`src/rtl/lr35902_lcd_pkg.sv`:
```
// Shared PPU/LCD constants.
// Holds the capture state encoding, the default visible frame size and the
// framebuffer write entry layout used by the LCD capture block and its FIFO.
package lr35902_lcd_pkg;

  typedef enum logic [1:0] {
    ST_OFF        = 2'd0,
    ST_WAIT_FRAME = 2'd1,
    ST_CAPTURE    = 2'd2
  } lcd_state_t;

  localparam int LCD_WIDTH  = 160;
  localparam int LCD_HEIGHT = 144;

  localparam int ADR_W  = 13;
  localparam int DATA_W = 8;

  // One framebuffer write: byte address plus four packed 2-bit pixels.
  typedef struct packed {
    logic [ADR_W-1:0]  adr;
    logic [DATA_W-1:0] data;
  } fb_entry_t;

endpackage

```
`src/rtl/lr35902_lcd_fifo.sv`:
```
// Two-entry FIFO for pending framebuffer writes.
// Ports:
//   clk, reset_n     clock, async active-low reset
//   clr              synchronous flush (drops all entries)
//   push, push_data  enqueue request and entry; accepted when not full, or
//                    when full and the head pops in the same clk
//   pop              dequeue the head (ignored when empty)
//   head             current head entry, stable until popped
//   full, empty      occupancy flags
module lr35902_lcd_fifo
  import lr35902_lcd_pkg::*;
(
  input  logic      clk,
  input  logic      reset_n,
  input  logic      clr,
  input  logic      push,
  input  fb_entry_t push_data,
  input  logic      pop,
  output fb_entry_t head,
  output logic      full,
  output logic      empty
);

  fb_entry_t  mem [2];
  logic       rd_ptr;
  logic       wr_ptr;
  logic [1:0] count;
  logic       do_push;
  logic       do_pop;

  assign empty   = (count == 2'd0);
  assign full    = (count == 2'd2);
  assign do_pop  = pop && !empty;
  // A full FIFO still takes a push when the head leaves in the same clk;
  // the write lands in the slot being vacated.
  assign do_push = push && (!full || do_pop);
  assign head    = mem[rd_ptr];

  always_ff @(posedge clk or negedge reset_n) begin
    if (!reset_n) begin
      rd_ptr <= 1'b0;
      wr_ptr <= 1'b0;
      count  <= 2'd0;
      // NOTE: storage is only two entries, so it is reset to keep the head
      // (and therefore fb_adr/fb_dout) at zero while reset is held.
      mem[0] <= '0;
      mem[1] <= '0;
    end else if (clr) begin
      rd_ptr <= 1'b0;
      wr_ptr <= 1'b0;
      count  <= 2'd0;
    end else begin
      if (do_push) begin
        mem[wr_ptr] <= push_data;
        wr_ptr      <= ~wr_ptr;
      end
      if (do_pop) begin
        rd_ptr <= ~rd_ptr;
      end
      case ({do_push, do_pop})
        2'b10:   count <= count + 2'd1;
        2'b01:   count <= count - 2'd1;
        default: count <= count;
      endcase
    end
  end

endmodule

```
`src/rtl/lr35902_lcd.sv`:
```
// LCD pixel capture: packs the PPU 2-bit pixel stream four pixels per byte
// and writes the bytes to a framebuffer through a 2-entry FIFO.
// Ports:
//   clk, reset_n            clock, async active-low reset
//   disp_on                 display enable; low forces OFF and flushes writes
//   hsync, vsync            line / frame start strobes (vsync implies hsync)
//   px_out, px              pixel valid and 2-bit shade
//   fb_adr, fb_dout         framebuffer byte address and packed byte
//   fb_write, fb_ack        write request / accept handshake
//   frame_done              pulse when the last byte of a frame is accepted
//   line_err, overrun       sticky protocol error / dropped byte flags
//   err_clr                 clears both sticky flags (a new set wins)
module lr35902_lcd
  import lr35902_lcd_pkg::*;
#(
  parameter int WIDTH  = LCD_WIDTH,
  parameter int HEIGHT = LCD_HEIGHT
) (
  input  logic        clk,
  input  logic        reset_n,
  input  logic        disp_on,
  input  logic        hsync,
  input  logic        vsync,
  input  logic        px_out,
  input  logic [1:0]  px,
  output logic [12:0] fb_adr,
  output logic [7:0]  fb_dout,
  output logic        fb_write,
  input  logic        fb_ack,
  output logic        frame_done,
  output logic        line_err,
  output logic        overrun,
  input  logic        err_clr
);

  localparam int              XW             = $clog2(WIDTH + 1);
  localparam int              BYTES_PER_LINE = WIDTH / 4;
  localparam logic [ADR_W-1:0] LAST_ADR      = ADR_W'(HEIGHT * BYTES_PER_LINE - 1);

  lcd_state_t    state;
  lcd_state_t    next_state;
  logic          capture;
  logic          flush;

  logic [XW-1:0] x;
  logic [XW-1:0] line_x;
  logic [XW-1:0] x_next;
  logic [7:0]    y;
  logic [7:0]    line_y;
  logic [5:0]    pack;

  logic          hsync_bad;
  logic          px_ok;
  logic          px_bad;
  logic          push;
  logic          pop;
  logic          full;
  logic          empty;
  fb_entry_t     push_data;
  fb_entry_t     head;

  // State register.
  always_ff @(posedge clk or negedge reset_n) begin
    if (!reset_n) begin
      state <= ST_OFF;
    end else begin
      // NOTE: clocked state uses non-blocking assignments so every register
      // samples the pre-edge values of the others.
      state <= next_state;
    end
  end

  // Next-state logic.
  always_comb begin
    // NOTE: default first so no path leaves next_state unassigned (no latch).
    next_state = state;
    if (!disp_on) begin
      next_state = ST_OFF;
    end else begin
      case (state)
        ST_OFF:        next_state = ST_WAIT_FRAME;
        ST_WAIT_FRAME: if (vsync) next_state = ST_CAPTURE;
        ST_CAPTURE:    next_state = ST_CAPTURE;
        default:       next_state = ST_OFF;
      endcase
    end
  end

  // State-derived controls. The FIFO is flushed in any clk that leads to OFF.
  always_comb begin
    capture = (state == ST_CAPTURE) && disp_on;
    flush   = !disp_on;
  end

  // Position tracking and pixel acceptance. hsync/vsync are applied before
  // the pixel of the same clk, so that pixel becomes x=0 of the new line.
  always_comb begin
    line_x    = hsync ? '0 : x;
    line_y    = vsync ? 8'd0 : ((hsync && (y != 8'd255)) ? y + 8'd1 : y);
    hsync_bad = capture && hsync && (x != '0) && (x != XW'(WIDTH)) && (32'(y) < HEIGHT);
    px_ok     = capture && px_out && (32'(line_x) < WIDTH) && (32'(line_y) < HEIGHT);
    px_bad    = capture && px_out && !px_ok;
    push      = px_ok && (line_x[1:0] == 2'b11);
    x_next    = px_ok ? line_x + XW'(1) : line_x;
    // On the 4th pixel x>>2 still names the group of the first pixel.
    push_data.adr  = ADR_W'(32'(line_y) * BYTES_PER_LINE + 32'(line_x >> 2));
    push_data.data = {pack, px};
  end

  always_ff @(posedge clk or negedge reset_n) begin
    if (!reset_n) begin
      x    <= '0;
      y    <= 8'd0;
      pack <= 6'd0;
    end else if (capture) begin
      x <= x_next;
      y <= line_y;
      if (px_ok) begin
        pack <= {pack[3:0], px};
      end
    end else begin
      // OFF and WAIT_FRAME hold the origin so capture starts at y=0, x=0.
      x    <= '0;
      y    <= 8'd0;
      pack <= 6'd0;
    end
  end

  // Sticky flags: a new set in the same clk beats err_clr.
  always_ff @(posedge clk or negedge reset_n) begin
    if (!reset_n) begin
      line_err <= 1'b0;
      overrun  <= 1'b0;
    end else begin
      if (hsync_bad || px_bad) begin
        line_err <= 1'b1;
      end else if (err_clr) begin
        line_err <= 1'b0;
      end
      if (push && full && !pop) begin
        overrun <= 1'b1;
      end else if (err_clr) begin
        overrun <= 1'b0;
      end
    end
  end

  assign pop = fb_ack && !empty;

  lr35902_lcd_fifo u_fifo (
    .clk       (clk),
    .reset_n   (reset_n),
    .clr       (flush),
    .push      (push),
    .push_data (push_data),
    .pop       (pop),
    .head      (head),
    .full      (full),
    .empty     (empty)
  );

  assign fb_write   = !empty;
  assign fb_adr     = head.adr;
  assign fb_dout    = head.data;
  assign frame_done = pop && (head.adr == LAST_ADR);

endmodule

```
`config.mk`:
```
export PLATFORM = asap7
export DESIGN_NAME = lr35902_lcd
export DESIGN_NICKNAME = d
export VERILOG_FILES = /design/src/rtl/lr35902_lcd_pkg.sv /design/src/rtl/lr35902_lcd_fifo.sv /design/src/rtl/lr35902_lcd.sv
export SDC_FILE = /design/constraint.sdc
export NUM_CORES = 1
export LEC_CHECK = 0
export BUFFER_PORTS_ARGS = -buffer_cell BUFx2_ASAP7_75t_R
export CAP_MARGIN = 20
export CORE_MARGIN = 1.5
export CORE_UTILIZATION = 34
export CORNER = BC
export CTS_CLUSTER_SIZE = 30
export DETAILED_ROUTE_END_ITERATION = 6
export MAX_ROUTING_LAYER = M5
export PLACE_DENSITY_LB_ADDON = 0.1
export SLEW_MARGIN = 5
export SYNTH_ARGS = -nofsm -noshare
export SYNTH_HDL_FRONTEND = slang
export SYNTH_SLANG_ARGS = --single-unit
```
`constraint.sdc`:
```
# times in ps, capacitances in fF
create_clock -name clk -period 421 [get_ports clk]
set_input_delay 84.2 -clock clk [delete_from_list [all_inputs] [get_ports clk]]
set_output_delay 84.2 -clock clk [all_outputs]
set_load 5 [all_outputs]
```
==> results of run 1 <==
-- path summary, 6_finish.rpt --
path	endpoint	depth (start not counted)	from	slack, ps
max	u_fifo.mem[5]	12	y[3]	17
min	u_fifo.mem[29]	2	u_fifo.mem[29]	48
max reg2reg	u_fifo.mem[5]	12	y[3]	17
min reg2reg	u_fifo.mem[29]	2	u_fifo.mem[29]	48
max in group asynchronous	y[7]	2	reset_n	290
min in group asynchronous	overrun	1	reset_n	60
-- tightest hold or removal path, delay by kind of cell (launching register included) --
| kind | cells | cell delay (ps) |
|---|---|---|
| AO/OA/AOI/OAI | 1 | 11 |
| flip-flops | 1 | 42 |
| AND/OR/NAND/NOR | 1 | 7 |
-- power breakdown --
group          switching [uW]  internal (uW)
Clock                    97.4           78.5
Sequential              0.626            188
Combinational            21.0           6.03
-- per-layer routing --
metal,vias up,track usage,part of all wire
M4,27,0.0186,0.050
M6,0,-,0
M7,-,-,0
M2,2631,0.146,0.46
M1,1754,-,-
M3,146,0.112,0.47
M5,0,0.0144,0.023
-- flip-flops by register name, indices dropped and copies added, names as in the netlist --
signal / flops
line_err: 1
overrun: 1
pack: 6
state: 2
u_fifo.count: 2
u_fifo.mem: 42
u_fifo.rd_ptr: 1
u_fifo.wr_ptr: 1
x: 8
y: 8
-- cells by family (layout without fill, tap and decap cells) --
family | Yosys count | in the layout
buffers and inverters | 71 | 110
other | 1 | 72
AO/OA/AOI/OAI | 136 | 136
XOR/XNOR | 24 | 24
flip-flops | 72 | 72
adder cells (fa/ha/maj) | 4 | 4
AND/OR/NAND/NOR | 172 | 172
-- placed cells by master, fill, tap and decap left out, drive strengths merged, types with 8 or more instances in the layout --
master,count
INV,41
AND3,17
OR4,8
BUF,69
NAND2,53
OR3,14
AOI21,26
OAI21,8
XOR2,9
NOR2,14
AND4,8
TIEHI,72
AND2,39
OA21,57
DFFASRHQN,72
AO21,18
XNOR2,15
OR2,12
-- area by class of cell --
class,count,area (sq um),share of cell area
multi-input cells,336,36.0,0.466
flip-flops and latches,72,27.3,0.353
repair buffers,57,4.55,0.0588
tie cells,72,3.15,0.0407
well taps,104,3.03,0.0392
inverters,37,1.68,0.0217
clock buffers,12,1.30,0.0168
clock inverters,4,0.321,0.00415
-- through the flow --
step                hold WS, ps  cells
floorplan                  45.8    551
global placement           47.6    678
detailed placement         47.6    678
CTS                        47.9    694
global route               46.4    694
finish                     47.6    694
==> results.json, run 1 <==
{
  "wl_mm": 1.41,
  "height_of_the_chip_um": 17.2,
  "tritoncts": "built",
  "synth_simple_gate_area_frac": 0.230,
  "gr-usage-all-layers": 0.0775,
  "cts-root-buf": "BUFx4",
  "synth.most_common_cell": "DFFASRHQNx1",
  "clkLatencyLatePin_ps": 48,
  "cp_data_arrival_time_ps": 439,
  "fp-row-count": 52,
  "post-place-ws_ps": 13.6,
  "first_global_vias": 4261,
  "synth.top_cells.by_count": "72 x DFFASRHQNx1, 57 x OA21x2, 52 x NAND2x1",
  "num-fill-cells": 1004,
  "detail_route.iter0.violations": 125,
  "avgSynthCellArea_sq_um": 0.143,
  "clock_tree_sinks": 72,
  "crit_slowest_cell": "OR4x2",
  "synth_top_flop_cell": "DFFASRHQNx1",
  "num-nets-final": 598,
  "vias": 4558,
  "routed_via_density": 6.57,
  "number_of_unique_standard_cell_types_used_by_synthesis": 44,
  "timing.critical_path.max_delay_family": "simple AND/OR/NAND/NOR gates",
  "tns_ps": 0,
  "timing.critical_path.buf_inv": 2,
  "placedInstanceArea_sq_um": 75.7,
  "m3_length_um": 663,
  "n_antenna_cell": 0,
  "synth_compound_area_frac": 0.229,
  "tightest_slew_ps": 223,
  "post_synth_inst_count": 480,
  "fin_area_sq_um": 77.3,
  "die_width_um": 17.2,
  "ys.warnings.count": 1,
  "finalMaxSlewViolations": 0,
  "synth_comb_area_leader": "simple AND/OR/NAND/NOR gates",
  "critical_path.endpoint_type": "flip-flop",
  "dr.pass1.iters": 3,
  "htree_num_levels": 3,
  "die_area_sq_um": 296,
  "synth.top_cells.by_area": "DFFASRHQNx1 40%, OA21x2 8.5%, NAND2x1 6.6%",
  "drive_above_1_share": 0.380,
  "power.total_uw": 392,
  "syn_area_sq_um": 68.5,
  "overflow": 0,
  "worst_setup_hold_path_clk_slew_ps": 17,
  "crit_path_max_incr_delay_ps": 51,
  "cts.repair_timing.setup_buffer_count": 0,
  "critical_path_required_ps": 456,
  "floorplan.initialDensity": 0.345,
  "critical_path_peak_fanout": 30,
  "cts-resized-gates": 0,
  "cts-buffers-inserted": 9,
  "synthArstFlopShare": 1.00,
  "drc_errors": 0,
  "placement.io_buffers": 34,
  "most_used_cell_along_the_critical_path": "OA21x2",
  "route.antenna.remaining_nets": 0,
  "finalClockSkew_ps": 3.11,
  "layout.core_utilization": 0.389,
  "post_cts_hold_buffer_count": 0,
  "synth_top_area_share": 0.399,
  "wl_m4_um": 70,
  "crit_type": "flip-flop to flip-flop",
  "grt_first_pass_wirelength_mm": 2.27,
  "gpl.final_weighted_congestion": 0.576,
  "power_density_nw_per_um2": 5070,
  "fp.coreArea_sq_um": 199,
  "ioPinCount": 35,
  "p_leak_uw": 0.0476,
  "final_min_period_ps": 404,
  "post_synth_xor_area_fraction": 0.0562,
  "max-clock-path-buffers": 2,
  "sequential_cell_area_fraction_in_the_yosys_report": 0.399,
  "synth-seq-cells": 72,
  "pin_count_of_the_biggest_net_entering_global_routing": 55,
  "drt-m2-wl_um": 642,
  "grt_setup_unrepaired": "no",
  "yosysTopAreaCell": "DFFASRHQNx1",
  "drv_cap": 0,
  "setup_viol_count_final": 0,
  "ir_worst_vdd_uv": 1500,
  "final.period_utilization": 0.959,
  "timing.critical_path.cells": "OR4x1 > OR3x1 > OA21x2 > NAND2x2 > INVx4 > OA21x2 > OR2x2 > OR4x2 > OR3x1 > BUFx3 > NAND2x1 > OA21x2",
  "post-route-worst-setup-slack_ps": 17.1,
  "final-hold-violation-count": 0,
  "syn_to_final_growth_pct": 12.9,
  "cp-start-kind": "flip-flop",
  "route.detailed.wl_per_inst_um": 2.03,
  "status": "complete, no violations",
  "hold_path_class": "flip-flop to flip-flop",
  "slew_headroom": 0.304,
  "synthAdderAreaFrac": 0.0109,
  "max_freq_ghz": 2.48,
  "detailed_place_hpwl_mm": 1.03
}
(Power assumes the default switching activity.)
==> inputs of run 2 (changes only) <==
==> constraint.sdc (replaced) <==
# times in ps, capacitances in fF
create_clock -name clk -period 390 [get_ports clk]
set_input_delay 78 -clock clk [delete_from_list [all_inputs] [get_ports clk]]
set_output_delay 78 -clock clk [all_outputs]
set_load 5 [all_outputs]
==> run 2 against run 1 <==
Sequential share of layout area fell by 0.55 points. First-iteration DRC count fell by 20%. Flip-flop and latch count did not move. Sequential power rose by 8%. Critical path depth did not move. Final area rose by 1.6%. Highest routed layer unchanged.
==> results.json, run 2 (synthesis gave the netlist of run 1 again) <==
{
  "power_density_nw_per_um2": 5370,
  "critical_path_peak_fanout": 7,
  "timing.critical_path.cells": "OR4x1 > OR3x1 > AO221x1 > NOR2x1 > FAx1 > INVx1 > OA21x2 > AO32x1 > XNOR2x2 > OR3x1 > XNOR2x2 > OA21x2",
  "ioPinCount": 35,
  "cts-root-buf": "BUFx4",
  "tightest_slew_ps": 211,
  "route.detailed.wl_per_inst_um": 2.03,
  "max-clock-path-buffers": 2,
  "cts-buffers-inserted": 9,
  "dr.pass1.iters": 3,
  "finalClockSkew_ps": 3.26,
  "crit_slowest_cell": "DFFASRHQNx1",
  "critical_path.endpoint_type": "flip-flop",
  "p_leak_uw": 0.0488,
  "first_global_vias": 4280,
  "n_antenna_cell": 0,
  "gr-usage-all-layers": 0.0773,
  "grt_setup_unrepaired": "no",
  "height_of_the_chip_um": 17.2,
  "reg2regPathDepth": 12,
  "placement.io_buffers": 34,
  "wl_m4_um": 70,
  "grt_first_pass_wirelength_mm": 2.27,
  "drv_cap": 0,
  "cts-resized-gates": 0,
  "wl_mm": 1.43,
  "clock_tree_sinks": 72,
  "hold_path_sink": "pack[1]",
  "final.period_utilization": 0.959,
  "startpoint_of_the_lowest_slack_register_to_register_path": "y[3]",
  "pin_count_of_the_biggest_net_entering_global_routing": 55,
  "hold-path-cell-count": 2,
  "detail_route.iter0.violations": 100,
  "hold_path_class": "input pin to flip-flop",
  "min_from": "px[1]",
  "largest_reg_flops": 42,
  "slew_headroom": 0.340,
  "cp_data_arrival_time_ps": 410,
  "power.total_uw": 422,
  "placedInstanceArea_sq_um": 76.6,
  "clkLatencyLatePin_ps": 49,
  "cp-start-kind": "flip-flop",
  "fin_area_sq_um": 78.6,
  "num-nets-final": 607,
  "overflow": 0,
  "htree_num_levels": 3,
  "syn_to_final_growth_pct": 14.7,
  "max_flop_register": "u_fifo.mem",
  "m3_length_um": 674,
  "r2r_setup_slack_ps": 16,
  "route.antenna.remaining_nets": 0,
  "final_min_period_ps": 374,
  "finalMaxSlewViolations": 0,
  "vias": 4596,
  "fp.coreArea_sq_um": 199,
  "die_width_um": 17.2,
  "layout_common_cells": "72 x DFFASRHQNx1, 72 x TIEHIx1, 57 x OA21x2, 52 x NAND2x1, 39 x AND2x2",
  "ir_worst_vdd_uv": 1580,
  "num-fill-cells": 1021,
  "routed_via_density": 6.54,
  "status": "complete, no violations",
  "drive_above_1_share": 0.391,
  "ff_latch_area_sq_um": 27.3,
  "max_freq_ghz": 2.67,
  "detailed_place_hpwl_mm": 1.03,
  "gpl.final_weighted_congestion": 0.574,
  "tritoncts": "built",
  "drc_errors": 0,
  "regToRegEndpoint": "u_fifo.mem[41]",
  "fp-row-count": 52,
  "area_used_by_multi_input_combinational_logic_sq_um": 36.0,
  "drt-m2-wl_um": 642,
  "cts.repair_timing.setup_buffer_count": 0,
  "crit_path_max_incr_delay_ps": 47,
  "worst_setup_hold_path_clk_slew_ps": 21,
  "floorplan.initialDensity": 0.345,
  "setup_viol_count_final": 0,
  "tns_ps": 0,
  "top_regs": "u_fifo.mem: 42 flops, x: 8 flops, y: 8 flops",
  "post_cts_hold_buffer_count": 0,
  "die_area_sq_um": 296,
  "final-hold-violation-count": 0,
  "crit_type": "flip-flop to flip-flop",
  "critical_path_required_ps": 426
}
run 2: power breakdown:
group	leakage [uW]	switching, uW	internal, uW
logic	0.0392	22.7	7.08
registers	0.00848	0.721	203
clock network	0.00118	120	68.1
total	0.0488	144	278
run 2: how the worst max path moves through the flow:
stage	start	cells after the start	slack, ps	to
2_1_floorplan	y[0]	16	2	u_fifo.mem[41]
3_3_place_gp	hsync	13	10	u_fifo.mem[20]
3_5_place_dp	hsync	13	6	u_fifo.mem[41]
4_1_cts	y[3]	12	17	u_fifo.mem[41]
5_1_grt	y[3]	13	8	u_fifo.mem[41]
6_report	y[3]	12	16	u_fifo.mem[41]
run 2: layout make-up:
type / instances / area share
Sequential cell: 72 / 0.347
Inverter: 37 / 0.0213
Tap cell: 104 / 0.0386
Tie cell: 72 / 0.0401
Multi-Input combinational cell: 336 / 0.459
Clock buffer: 9 / 0.0117
Timing Repair Buffer: 66 / 0.0687
Clock inverter: 7 / 0.0135
run 2: routing by layer:
layer  share of wire  global-route usage  up-vias
M4             0.049              0.0116       31
M5             0.028              0.0197        0
M6                 0                   -        0
M1                 -                   -     1772
M2              0.45               0.149     2638
M7                 0                   -        -
M3              0.47               0.110      155
run 2: stage by stage:
stage           util  std cells  worst slack, ps  hold WS [ps]
6_report       0.396        703             15.8          42.8
2_1_floorplan      -        551             1.52          45.8
5_1_grt        0.396        703             7.57          40.0
4_1_cts        0.396        703             16.9          40.9
3_5_place_dp   0.386        687             6.13          47.5
3_3_place_gp   0.386        687             10.0          47.6
run 2: worst max-delay path: cells and delay by family (launching register included):
kind,cells,cell delay [ps]
xor gates and xnor gates,2,52
AOI/OAI and AO/OA,4,80
DFF,1,47
buffers and inverters,1,16
and+or+nand+nor,4,117
adders and majority gates,1,46
==> inputs of run 3 (changes only) <==
--- a/config.mk
+++ b/config.mk
@@ -14,6 +14,7 @@
 export DETAILED_ROUTE_END_ITERATION = 6
 export MAX_ROUTING_LAYER = M5
 export PLACE_DENSITY_LB_ADDON = 0.1
+export RECOVER_POWER = 50
 export SLEW_MARGIN = 5
 export SYNTH_ARGS = -nofsm -noshare
 export SYNTH_HDL_FRONTEND = slang
==> constraint.sdc (replaced) <==
# times in ps, capacitances in fF
create_clock -name clk -period 334 [get_ports clk]
set_input_delay 66.8 -clock clk [delete_from_list [all_inputs] [get_ports clk]]
set_output_delay 66.8 -clock clk [all_outputs]
set_load 5 [all_outputs]
==> run 3 against run 2 <==
The run now ends with negative setup slack unresolved. Sequential power up 17%. Via count increased by 6.5%. Clock skew decreased by 0.19 ps. Flip-flop and latch count did not move. Utilization is 4.4 points higher. Clock-buffer cell count grew 2. Critical endpoint unchanged.
==> results.json, run 3 (synthesis gave the netlist of run 1 again) <==
{
  "n_antenna_cell": 0,
  "drt-m2-wl_um": 656,
  "fp.coreArea_sq_um": 199,
  "ir_worst_vdd_uv": 2570,
  "post_cts_hold_buffer_count": 0,
  "setup_viol_count_final": 21,
  "final.period_utilization": 1.04,
  "hold_path_class": "input pin to async pin",
  "pin_count_of_the_biggest_net_entering_global_routing": 36,
  "finalClockSkew_ps": 3.07,
  "wl_m4_um": 75,
  "crit_type": "flip-flop to flip-flop",
  "placement.io_buffers": 34,
  "grt_first_pass_wirelength_mm": 2.33,
  "final_min_period_ps": 347,
  "tightest_slew_ps": 141,
  "violations": "negative setup slack",
  "ioPinCount": 35,
  "wl_mm": 1.51,
  "clkLatencyLatePin_ps": 48,
  "final.hold.worst_slack_ps": 30.7,
  "detail_route.iter0.violations": 132,
  "drive_above_1_share": 0.480,
  "largest_reg_flops": 42,
  "critical_path_peak_fanout": 4,
  "regToRegEndpoint": "u_fifo.mem[41]",
  "drc_errors": 0,
  "tns_ps": -123,
  "cts-root-buf": "BUFx4",
  "die_width_um": 17.2,
  "overflow": 0,
  "drv_cap": 0,
  "num-nets-final": 677,
  "power.total_uw": 504,
  "cp_data_arrival_time_ps": 381,
  "critical_path.endpoint_type": "flip-flop",
  "gpl.final_weighted_congestion": 0.581,
  "max_freq_ghz": 2.89,
  "max-clock-path-buffers": 2,
  "p_leak_uw": 0.0642,
  "clock_tree_sinks": 72,
  "die_area_sq_um": 296,
  "layout.core_utilization": 0.439,
  "r2r_setup_slack_ps": -13,
  "reg2regPathDepth": 12,
  "area_used_by_multi_input_combinational_logic_sq_um": 36.9,
  "detailed_place_hpwl_mm": 1.12,
  "ff_latch_area_sq_um": 27.3,
  "route.detailed.wl_per_inst_um": 1.95,
  "grt_setup_unrepaired": "yes",
  "htree_num_levels": 3,
  "syn_to_final_growth_pct": 27.4,
  "status": "finished, violations left",
  "height_of_the_chip_um": 17.2,
  "critical_path_required_ps": 369,
  "first_global_vias": 4570,
  "layout_common_cells": "73 x BUFx3, 72 x DFFASRHQNx1, 72 x TIEHIx1, 57 x OA21x2, 39 x AND2x2",
  "fp-row-count": 52,
  "power_density_nw_per_um2": 5780,
  "finalMaxSlewViolations": 0,
  "route.antenna.remaining_nets": 0,
  "post-place-ws_ps": -29.6,
  "top_regs": "u_fifo.mem: 42 flops, x: 8 flops, y: 8 flops",
  "slew_headroom": 0.559,
  "post-route-worst-setup-slack_ps": -12.5,
  "final_common_cell": "BUFx3",
  "m3_length_um": 739,
  "floorplan.initialDensity": 0.345,
  "vias": 4896,
  "cts-buffers-inserted": 9,
  "final-hold-violation-count": 0,
  "max_flop_register": "u_fifo.mem",
  "cp-start-kind": "flip-flop",
  "gr-usage-all-layers": 0.0788,
  "tritoncts": "built",
  "routed_via_density": 6.33,
  "startpoint_of_the_lowest_slack_register_to_register_path": "y[1]",
  "num-fill-cells": 1039,
  "worst_setup_hold_path_clk_slew_ps": 19,
  "dr.pass1.iters": 4
}
## run 3: cell type report
cell class,instances,share of cell area
tie cells,72,0.0361
clock inverters,5,0.00768
inverters,37,0.0194
repair buffers,136,0.152
flip-flops and latches,72,0.313
multi-input cells,336,0.423
clock buffers,11,0.0140
well taps,104,0.0347
## run 3: worst max path at each step
stage               start              to  depth (start not counted)
detailed placement  hsync  u_fifo.mem[20]                         13
global placement    hsync  u_fifo.mem[20]                         13
global route         y[1]  u_fifo.mem[20]                         12
floorplan            y[0]  u_fifo.mem[20]                         16
finish               y[1]  u_fifo.mem[41]                         12
CTS                  y[3]  u_fifo.mem[41]                         12
## run 3: report_power, final
group / internal [uW] / switching [uW] / total, uW
combinational: 10.5 / 27.4 / 37.9
clock: 98.7 / 130 / 229
sequential: 237 / 0.830 / 238
## run 3: critical path: stages, from the launching register on
cell	delay, ps
DFFASRHQNx1	44
OR4x1	36
OR3x1	27
AO221x1	26
NOR2x1	15
FAx1	43
INVx1	15
OA21x2	18
AO32x1	19
XNOR2x2	26
OR3x1	23
XNOR2x2	23
OA21x2	15
## run 3: stage by stage
| step | instances | instance area [sq um] |
|---|---|---|
| floorplan | 551 | 72.6 |
| global placement | 737 | 82.2 |
| detailed placement | 737 | 82.2 |
| CTS | 756 | 84.8 |
| global route | 773 | 87.3 |
| finish | 773 | 87.3 |
## run 3: per-layer routing
layer | GRT usage | vias up | part of all wire
M1 | - | 1912 | -
M2 | 0.147 | 2807 | 0.44
M3 | 0.117 | 150 | 0.49
M4 | 0.0158 | 27 | 0.050
M5 | 0.0159 | 0 | 0.023
M6 | - | 0 | 0
M7 | - | - | 0
## run 3: repair_timing
action | 4_1_cts | 5_1_grt
cloned | 0 | 6
pin swaps | 17 | 10
gates resized for setup | 6 | 24
setup endpoints to repair | 19 | 40
setup buffers | 3 | 11
